$ cat src/rtl/regfile_pkg.sv
// regfile_pkg: shared op encoding and build configuration (macro REGFILE_SAT_EN selects saturating inc/dec)
package regfile_pkg;
    typedef enum logic [1:0] {
        FS_CLR  = 2'b00,
        FS_LOAD = 2'b01,
        FS_DEC  = 2'b10,
        FS_INC  = 2'b11
    } funsel_t;
`ifdef REGFILE_SAT_EN
    localparam bit SAT_EN = 1'b1;
`else
    localparam bit SAT_EN = 1'b0;
`endif
endpackage

$ cat src/rtl/regfile_cell.sv
// regfile_cell: one W-bit register with clear/load/dec/inc, zero flag and wrap event (REGFILE_SAT_EN via regfile_pkg)
module regfile_cell
    import regfile_pkg::*;
#(
    parameter int W = 8
) (
    input  logic         clk,
    input  logic         rst,
    input  logic         en,
    input  funsel_t      funsel,
    input  logic [W-1:0] load,
    output logic [W-1:0] value,
    output logic         zero,
    output logic         wrap_evt
);
    logic [W-1:0] nxt;
    assign zero     = value == '0;
    assign wrap_evt = en && ((funsel == FS_INC && &value) || (funsel == FS_DEC && zero));
    // next value for the selected op; a saturating build holds instead of wrapping
    always_comb begin
        nxt = (SAT_EN && wrap_evt) ? value :
              funsel == FS_CLR  ? '0 :
              funsel == FS_LOAD ? load :
              funsel == FS_DEC  ? value - 1'b1 : value + 1'b1;
    end
    // register state, updated only when this cell is in the write mask
    always_ff @(posedge clk or posedge rst) begin
        if (rst) value <= '0;
        else if (en) value <= nxt;
    end
endmodule

$ cat src/rtl/regfile_n.sv
// regfile_n: NREG x W register file with masked ops, two read ports, zero flags and wrap event (REGFILE_SAT_EN selects saturation)
module regfile_n
    import regfile_pkg::*;
#(
    parameter int W = 8,
    parameter int NREG = 8,
    localparam int SELW = $clog2(NREG)
) (
    input  logic            clk,
    input  logic            rst,
    input  logic [W-1:0]    load,
    input  logic [1:0]      funsel,
    input  logic [NREG-1:0] wsel,
    input  logic [SELW-1:0] o1sel,
    input  logic [SELW-1:0] o2sel,
    output logic [W-1:0]    o1,
    output logic [W-1:0]    o2,
    output logic [NREG-1:0] zflag,
    output logic            wrap
);
    logic [W-1:0]    vals [2**SELW];
    logic [NREG-1:0] evts;
    for (genvar i = 0; i < 2**SELW; i++) begin : g_reg
        if (i < NREG) begin : g_cell
            regfile_cell #(.W(W)) u_cell (
                .clk      (clk),
                .rst      (rst),
                .en       (wsel[i]),
                .funsel   (funsel_t'(funsel)),
                .load     (load),
                .value    (vals[i]),
                .zero     (zflag[i]),
                .wrap_evt (evts[i])
            );
        end else begin : g_pad
            assign vals[i] = '0;
        end
    end
    assign o1 = vals[o1sel];
    assign o2 = vals[o2sel];
    // one-cycle event flag: any selected register wrapped or saturated on this edge
    always_ff @(posedge clk or posedge rst) begin
        if (rst) wrap <= 1'b0;
        else wrap <= |evts;
    end
endmodule
$ cat config.mk
export PLATFORM = ihp-sg13g2
export DESIGN_NAME = regfile_n
export DESIGN_NICKNAME = d
export VERILOG_FILES = /design/src/rtl/regfile_pkg.sv /design/src/rtl/regfile_cell.sv /design/src/rtl/regfile_n.sv
export SDC_FILE = /design/constraint.sdc
export NUM_CORES = 1
export LEC_CHECK = 0
export ABC_AREA = 1
export BUFFER_PORTS_ARGS = -buffer_cell sg13g2_buf_2
export CORE_ASPECT_RATIO = 0.8
export CORE_MARGIN = 22
export CORE_UTILIZATION = 45
export CTS_CLUSTER_DIAMETER = 50
export DETAILED_ROUTE_END_ITERATION = 8
export GPL_TIMING_DRIVEN = 0
export PLACE_DENSITY = 0.72
export SYNTH_ARGS = -nofsm -noshare
export SYNTH_HDL_FRONTEND = slang
export SYNTH_SLANG_ARGS = --single-unit
export TNS_END_PERCENT = 5
$ cat constraint.sdc
create_clock -name clk -period 1.83 [get_ports clk]
set_input_delay 0.183 -clock clk [delete_from_list [all_inputs] [get_ports clk]]
set_output_delay 0.183 -clock clk [all_outputs]
set_load 0.01 [all_outputs]
==> impl_metrics.json, run 1 <==
{
  "wl_per_cell_um": 31.9,
  "drive_gt1_share_pct": 11.1,
  "insertion_delay_ns": 0.30,
  "clockPowerShare_pct": 33.6,
  "drt-initial-drc-count": 709,
  "die_width_um": 226,
  "powerDensity_nw_per_um2": 420,
  "finalMaxSlewViolations": 0,
  "ys_ff_latch": 65,
  "clock_path_buffers": 2,
  "cts_tree": "built",
  "grt_pass1_wl_mm": 55.5,
  "worst_slew_pin_slew_ns": 0.463,
  "p_leak_nw": 842,
  "p_sw_mw": 1.74,
  "numPortBuffers": 43,
  "drv_fanout": 1,
  "cts_setup_buffers": 0,
  "rows": 38,
  "preCtsSetupSlack_ns": -1.07,
  "htreeDepth": 4,
  "setup_viol": 0,
  "cts_sinks": 65,
  "taps": 0,
  "power_frac_seq_pct": 38.9,
  "n_antenna_cell": 0,
  "synthFlopType": "dfrbpq_1",
  "hold_class": "in -> reg",
  "crit_chain": "buf_16 -> buf_2 -> inv_8 -> nor2_2 -> buf_8 -> buf_2 -> buf_2 -> buf_2 -> buf_2 -> buf_4 -> nand3_1 -> nand3_1 -> nand3_1 -> a21oi_1",
  "root_buffer": "buf_8",
  "synth_area_um2": 12000,
  "max_slew_margin_pct": 81.5,
  "fin_nets": 1216,
  "initial_core_util_pct": 45.8,
  "wl_metal3_mm": 18.2,
  "crit_fanout": 8,
  "cp.arrival_ns": 1.99,
  "num_vias": 8135,
  "regToRegSetupSlack_ns": 0.50,
  "place_congestion": 0.602,
  "switching_share_pct": 30.3,
  "cts_buffers": 17,
  "yosysTopAreaCellShare_pct": 26.6,
  "power_mw": 5.74,
  "drt-metal2-wl_mm": 15.7,
  "pwr-share-comb_pct": 27.5,
  "period_share_pct": 99.1,
  "post-route-util_pct": 52.4,
  "synth_top_cell_by_area": "dfrbpq_1",
  "ys_types": 27,
  "grtUsageTotal_pct": 11.8,
  "dp_hpwl_mm": 29.4,
  "peakVddDrop_uv": 11700,
  "fin_ws_ns": 0.0170,
  "violations": "max-fanout violations",
  "synth_most_common_cell": "nand2_1",
  "antenna_found_initial": 0,
  "fp.dieH_um": 190,
  "cp-start-kind": "input pin",
  "grt_max_degree": 17,
  "layout_min_cycle_time_ns": 1.81,
  "max_cap_viol_count": 0,
  "cp-end-kind": "flip-flop",
  "rsz0062_at_grt": "false",
  "p_int_mw": 4.00,
  "worstSetupPathType": "in -> reg",
  "grt_remaining_overflow": 0,
  "ys_top_cells_by_count": "148 x nand2_1, 140 x nor2_1, 133 x a21oi_1",
  "post-route-drc-count": 0,
  "dieArea_um2": 43000,
  "io_pins": 51,
  "first_pass_iters": 5,
  "synthCells": 1068,
  "cp_slowest_cell": "buf_2",
  "crit_path_frequent_cell": "buf_2",
  "synth_nets": 1094,
  "fmax_mhz": 552,
  "hold_viol_final": 0,
  "area_delta_synth_final_pct": 14.3,
  "cp_slowest_stage_delay_ns": 0.22,
  "clock_skew_ns": 0.00699,
  "yosys_warnings": 1,
  "yosysSeqAreaShare_pct": 26.6,
  "run_status": "finished, violations left",
  "cp.required_ns": 2.01,
  "grt_pass1_vias": 7564,
  "drt_wl_total_mm": 38.4,
  "vias_per_cell": 6.76,
  "route.metal4.wl_mm": 3.66,
  "cts.clk_slew.worst_paths_ns": 0.03,
  "synth_area_per_cell_um2": 11.2,
  "synthTopCellsByArea": "dfrbpq_1 27%, a21oi_1 10%, nand2_1 9.0%",
  "antenna_left": 0,
  "core_um2": 26100,
  "ctsHoldBuffers": 0
}
## layout by cell type (no fill, tap or decap), types with 5 or more instances in the layout
cell type	instances
nand2_1	148
nor2_1	140
a21oi_1	133
buf_1	122
inv_1	119
o21ai_1	72
a22oi_1	70
dfrbpq_1	65
nand3_1	61
buf_2	53
xnor2_1	36
nand2b_1	26
nand2_2	23
nor2_2	20
buf_16	19
nor3_1	19
nor2b_1	18
nor4_1	15
nand4_1	9
nand3b_1	8
buf_8	7
buf_4	6
a21o_1	5
## flip-flops by register name, summed over array words and instances, names as in the netlist
| name | flops |
|---|---|
| g.g_cell.u_cell.value | 64 |
| wrap | 1 |
## path summary, 6_finish.rpt
path	startpoint	endpoint	depth (start not counted)
max in group asynchronous	rst	g_reg[5].g_cell.u_cell.value[3]	5
min in group asynchronous	rst	g_reg[0].g_cell.u_cell.value[2]	4
max	funsel[1]	g_reg[5].g_cell.u_cell.value[7]	14
min	wsel[6]	g_reg[6].g_cell.u_cell.value[6]	3
max reg2reg	g_reg[0].g_cell.u_cell.value[4]	wrap	8
min reg2reg	g_reg[4].g_cell.u_cell.value[6]	g_reg[4].g_cell.u_cell.value[6]	2
## power groups by stage
stage               Combinational, mW  Sequential, mW  Clock (mW)
finish                           1.58            2.23        1.93
global route                     1.71            2.25        1.99
CTS                              1.53            2.23        1.93
detailed placement               1.51            2.25           0
global placement                 1.43            2.25           0
floorplan                        1.07            2.23           0
## critical path, delay by kind of cell
family                 cells  cell delay (ns)
AO/OA/AOI/OAI              1             0.09
buffers and inverters      9             1.28
AND/OR/NAND/NOR            4             0.41
## final cells by class
type                    count  area (um2)
clock buffers              17         749
inverters                 106         591
clock inverters            15        81.6
flip-flops and latches     65        3180
multi-input cells         810        7340
fillers                  1594       12500
repair buffers            103         873
plain buffers              87         858
## timing repair
item | in CTS | in global routing
setup endpoints to repair | 33 | 18
hold endpoints to repair | 0 | 0
gates resized for setup | 12 | 6
## layer usage
layer	part of all wire, %	GRT usage (%)
Metal5	2.1	0.357
Metal4	9.5	0.701
Metal3	47	20.8
Metal2	41	25.8
## cells by family (layout without fill, tap and decap cells)
kind of cell | count (synthesis) | count (layout) | synth area share (%)
AOI/OAI and AO/OA | 280 | 280 | 22.4
xor gates and xnor gates | 36 | 36 | 4.37
buffers and inverters | 193 | 328 | 12.1
DFF | 65 | 65 | 26.6
and+or+nand+nor | 494 | 494 | 34.5
## stage by stage
step	area, um2	TNS [ns]	std cells	hold slack (ns)
final	13700	0	1203	0.0857
after CTS	13700	0	1203	0.0634
after floorplan	12000	0	1068	0.283
after global placement	12400	-21.72	1111	0.297
after detailed placement	12800	-25.15	1171	0.304
after global routing	13700	0	1203	0.0817
Power figures use the tool's default switching activity.
==> inputs of run 2 (changes only) <==
- SYNTH_HIERARCHICAL: default -> 1
==> impl_metrics.json, run 2 <==
{
  "hold_viol_final": 0,
  "synth_nets": 1243,
  "drt-initial-drc-count": 481,
  "grtUsageTotal_pct": 10.0,
  "cp.arrival_ns": 1.76,
  "largest_reg_flops": 64,
  "drive_gt1_share_pct": 14.6,
  "p_leak_nw": 954,
  "hold_class": "in -> reg",
  "htreeDepth": 4,
  "fp.dieH_um": 199,
  "synth_compound_area_share_pct": 14.8,
  "wl_per_cell_um": 26.8,
  "synth_top_cell_by_area": "dfrbpq_1",
  "synthTopCellsByArea": "dfrbpq_1 24%, nand2_1 16%, a21oi_1 7.5%",
  "run_status": "finished, violations left",
  "yosys.area_share.simple_pct": 43.7,
  "synthFlopType": "dfrbpq_1",
  "largest_registers": "g.g_cell.u_cell/value (64), wrap (1)",
  "fmax_mhz": 629,
  "yosysSeqAreaShare_pct": 23.5,
  "numPortBuffers": 44,
  "hold_depth": 3,
  "first_pass_iters": 5,
  "drv_fanout": 1,
  "yosysTopAreaCellShare_pct": 23.5,
  "root_buffer": "buf_8",
  "num_vias": 8325,
  "ys_types": 25,
  "holdWs_ns": 0.0830,
  "setup_viol": 0,
  "max_slew_margin_pct": 84.9,
  "area_delta_synth_final_pct": 11.4,
  "crit_fanout": 8,
  "synthXorXnorAreaFrac_pct": 3.43,
  "fin_nets": 1348,
  "yosys_warnings": 11,
  "cp-start-kind": "input pin",
  "cts_sinks": 65,
  "ys_ff_latch": 65,
  "cts.clk_slew.worst_paths_ns": 0.03,
  "synthCells": 1217,
  "cp-end-kind": "flip-flop",
  "ys_top_cells_by_count": "297 x nand2_1, 177 x inv_1, 112 x a21oi_1",
  "insertion_delay_ns": 0.30,
  "initial_core_util_pct": 46.3,
  "rsz0062_at_grt": "false",
  "worst_slew_pin_slew_ns": 0.379,
  "worstSetupPathType": "in -> reg",
  "grt_pass1_wl_mm": 54.5,
  "reg2reg_depth": 7,
  "cts_buffers": 17,
  "powerDensity_nw_per_um2": 388,
  "die_width_um": 238,
  "io_pins": 51,
  "taps": 0,
  "grt_max_degree": 17,
  "peakVddDrop_uv": 28800,
  "drt_wl_total_mm": 35.7,
  "crit_chain": "buf_2 -> buf_2 -> buf_8 -> buf_1 -> nand2_2 -> xnor2_1 -> nand2_1 -> nor2_2 -> nand3_1 -> nand3_1 -> nand3_1 -> a21oi_1",
  "cp_slowest_cell": "nand2_2",
  "crit_path_frequent_cell": "nand3_1",
  "synth_most_common_cell": "nand2_1",
  "antenna_left": 0,
  "max_cap_viol_count": 0,
  "synthMuxAreaShare_pct": 0,
  "dieArea_um2": 47400,
  "mostFrequentLayoutCells": "297 x nand2_1, 192 x inv_1, 112 x a21oi_1",
  "fillCellCount": 1866,
  "rows": 40,
  "cp_slowest_stage_delay_ns": 0.22,
  "top_register": "g.g_cell.u_cell/value",
  "n_antenna_cell": 0,
  "grt_pass1_vias": 8144,
  "synth_comb_area_leader": "simple AND/OR/NAND/NOR gates",
  "finalMaxSlewViolations": 0,
  "post-route-drc-count": 0,
  "vias_per_cell": 6.24,
  "post-route-util_pct": 51.5,
  "period_share_pct": 86.9,
  "antenna_found_initial": 0,
  "dp_hpwl_mm": 27.9,
  "place_congestion": 0.532,
  "synth_area_um2": 13500,
  "cp.required_ns": 2.00,
  "cts_tree": "built",
  "violations": "max-fanout violations",
  "grt_remaining_overflow": 0,
  "core_um2": 29200,
  "synth_area_per_cell_um2": 11.1,
  "clock_skew_ns": 0.00912,
  "layout_min_cycle_time_ns": 1.59,
  "layout_commonest_cell": "nand2_1",
  "clock_path_buffers": 2
}
==> run 2: worst max-delay path, delay by kind of cell <==
kind | cells | cell delay (ns)
buffers and inverters | 4 | 0.58
AOI/OAI and AO/OA | 1 | 0.08
xor gates and xnor gates | 1 | 0.21
and+or+nand+nor | 6 | 0.69
==> run 2: path summary, 6_finish.rpt <==
kind / startpoint / end / slack [ns]
min in group asynchronous: rst / wrap / 0.35
setup / recovery: funsel[1] / g_reg[7].g_cell.u_cell/value[7] / 0.24
setup reg to reg: g_reg[3].g_cell.u_cell/value[4] / wrap / 0.52
max in group asynchronous: rst / g_reg[5].g_cell.u_cell/value[1] / 1.16
hold / removal: wsel[1] / g_reg[1].g_cell.u_cell/value[4] / 0.08
hold reg to reg: g_reg[7].g_cell.u_cell/value[7] / g_reg[7].g_cell.u_cell/value[7] / 0.34
==> run 2: cell families after synthesis <==
family | after synthesis
XOR/XNOR | 32
AND/OR/NAND/NOR | 691
flip-flops | 65
buffers and inverters | 221
AO/OA/AOI/OAI | 208
==> run 2: cell type report <==
type                            count  area (um2)  area share (%)
Clock buffer                       17         749            4.97
Clock inverter                     15        81.6           0.542
Buffer                             38         940            6.23
Sequential cell                    65        3180            21.1
Timing Repair Buffer               86         708            4.69
Inverter                          183        1040            6.87
Multi-Input combinational cell    931        8380            55.6
==> run 2: repair_timing <==
action	in CTS	in global routing
hold endpoints to repair	0	0
setup buffers	0	0
resized for setup	0	2
hold buffers	0	0
endpoints found under the setup margin	0	2
==> run 2: metal layers <==
layer / global-route usage [%] / routed length [um]
Metal2: 22.9 / 16600
Metal3: 17.7 / 17500
Metal4: 0.00938 / 1560
Metal5: 0 / 53
==> run 2: where the power goes <==
group	switching (mW)	internal [mW]	total, mW
Sequential	0.187	2.14	2.33
Clock	0.588	1.33	1.92
Combinational	0.988	0.610	1.60
==> run 2: metrics by stage <==
step                      power [mW]  setup slack, ns  std cells  cell area, um2  setup TNS, ns
after global routing            6.12            0.106       1335           15100              0
after detailed placement        3.90           -0.160       1303           14200          -3.37
after floorplan                 3.43            0.764       1217           13500              0
after global placement          3.84            0.165       1261           13900              0
after CTS                       5.84            0.140       1335           15100              0
final                           5.85            0.239       1335           15100              0
==> inputs of run 3 (changes only) <==
- CELL_PAD_IN_SITES_DETAIL_PLACEMENT: default -> 1
- CELL_PAD_IN_SITES_GLOBAL_PLACEMENT: default -> 2
- CORE_UTILIZATION: 45 -> 38
- PLACE_DENSITY: 0.72 -> 0.93
==> impl_metrics.json, run 3 (synthesis gave the netlist of run 2 again) <==
{
  "grt_pass1_vias": 8637,
  "drt-metal2-wl_mm": 18.6,
  "mostFrequentLayoutCells": "297 x nand2_1, 192 x inv_1, 112 x a21oi_1",
  "wl_per_cell_um": 28.9,
  "top_register": "g.g_cell.u_cell/value",
  "cts_tree": "built",
  "drt_wl_total_mm": 38.5,
  "numPortBuffers": 44,
  "core_um2": 35000,
  "holdWs_ns": 0.0898,
  "root_buffer": "buf_8",
  "num_vias": 8290,
  "dp_hpwl_mm": 31.4,
  "n_antenna_cell": 0,
  "cp.required_ns": 2.00,
  "cts.clk_slew.worst_paths_ns": 0.03,
  "initial_core_util_pct": 38.6,
  "cp_top_family": "simple AND/OR/NAND/NOR gates",
  "cts_setup_buffers": 0,
  "cp-end-kind": "flip-flop",
  "grt_remaining_overflow": 0,
  "grt_pass1_wl_mm": 58.6,
  "io_pins": 51,
  "htreeDepth": 4,
  "cts_buffers": 17,
  "cp-start-kind": "input pin",
  "max_slew_margin_pct": 84.8,
  "first_pass_iters": 4,
  "fin_nets": 1348,
  "drive_gt1_share_pct": 14.6,
  "dieArea_um2": 54300,
  "run_status": "finished, violations left",
  "clock_skew_ns": 0.00407,
  "finalMaxSlewViolations": 0,
  "largest_reg_flops": 64,
  "maxUsedRoutingLayer": "Metal5",
  "antenna_found_initial": 0,
  "cts.repair.resized": 0,
  "worstSetupPathType": "in -> reg",
  "die_width_um": 255,
  "clock_path_buffers": 2,
  "cts_sinks": 65,
  "wl_metal3_mm": 18.5,
  "peakVddDrop_uv": 14400,
  "place_congestion": 0.513,
  "crit_chain": "buf_2 -> buf_2 -> buf_8 -> buf_1 -> nand2_2 -> xnor2_1 -> nand2_1 -> nor2_2 -> nand2_1 -> nand2_1 -> nand2_1 -> nand2_1 -> nand3_1 -> a21oi_1",
  "layout_min_cycle_time_ns": 1.62,
  "insertion_delay_ns": 0.30,
  "grtUsageTotal_pct": 9.39,
  "layout_commonest_cell": "nand2_1",
  "ctsHoldBuffers": 0,
  "period_share_pct": 88.7,
  "max_cap_viol_count": 0,
  "fmax_mhz": 616,
  "cp.buffers_inverters": 4,
  "fp.dieH_um": 213,
  "crit_fanout": 8,
  "rows": 44,
  "p_leak_nw": 1180,
  "drv_fanout": 1,
  "power_mw": 5.86,
  "area_delta_synth_final_pct": 11.4,
  "post-route-drc-count": 0,
  "setup_viol": 0,
  "violations": "max-fanout violations",
  "hold_viol_final": 0,
  "largest_registers": "g.g_cell.u_cell/value (64), wrap (1)",
  "vias_per_cell": 6.21,
  "crit_path_frequent_cell": "nand2_1",
  "cp_slowest_cell": "xnor2_1",
  "drt-initial-drc-count": 477,
  "rsz0062_at_grt": "false",
  "hold_class": "in -> reg",
  "powerDensity_nw_per_um2": 389,
  "antenna_left": 0,
  "cp.arrival_ns": 1.79,
  "cp_slowest_stage_delay_ns": 0.24,
  "taps": 0,
  "worst_slew_pin_slew_ns": 0.381,
  "grt_max_degree": 17,
  "route.metal4.wl_mm": 1.41
}
-- run 3: cell counts in the layout (fill, tap and decap cells not counted) --
No cell type changed its count.
-- run 3: power breakdown --
part	switching, mW	internal [mW]
Clock	0.557	1.33
Combinational	1.02	0.610
Sequential	0.197	2.14
-- run 3: routing by layer --
layer	vias up	track usage, %
Metal1	4215	-
Metal3	169	16.1
Metal2	3898	21.9
Metal5	-	0
Metal4	8	0.179
-- run 3: worst reg2reg max path, delay by kind of cell, from the launching register on --
| kind | cells | stage delay (ns) |
|---|---|---|
| DFF | 1 | 0.26 |
| AOI/OAI and AO/OA | 1 | 0.13 |
| and+or+nand+nor | 6 | 0.84 |
-- run 3: layout make-up --
type                    instances  area [um2]
clock inverters                15        81.6
multi-input cells             931        8380
inverters                     183        1040
flip-flops and latches         65        3180
plain buffers                  38         940
fillers                      2749       20000
repair buffers                 86         708
clock buffers                  17         749
-- run 3: path summary, 6_finish.rpt --
kind | start | to | slack [ns] | cells after the start
setup / recovery | funsel[1] | g_reg[7].g_cell.u_cell/value[7] | 0.21 | 14
hold / removal | wsel[3] | g_reg[3].g_cell.u_cell/value[4] | 0.09 | 3
setup reg to reg | g_reg[3].g_cell.u_cell/value[4] | wrap | 0.48 | 7
hold reg to reg | g_reg[0].g_cell.u_cell/value[7] | g_reg[0].g_cell.u_cell/value[7] | 0.34 | 2
max in group asynchronous | rst | g_reg[0].g_cell.u_cell/value[2] | 1.17 | 3
min in group asynchronous | rst | g_reg[7].g_cell.u_cell/value[4] | 0.33 | 2
-- run 3: through the flow --
stage | setup TNS (ns) | std cells | cell area (um2) | setup slack (ns) | util, %
5_1_grt | 0 | 1335 | 15100 | 0.0473 | 43.0
3_5_place_dp | -5.18 | 1303 | 14200 | -0.213 | 40.6
4_1_cts | 0 | 1335 | 15100 | 0.107 | 43.0
6_report | 0 | 1335 | 15100 | 0.207 | 43.0
3_3_place_gp | 0 | 1261 | 13900 | 0.129 | 39.8
2_1_floorplan | 0 | 1217 | 13500 | 0.764 | -
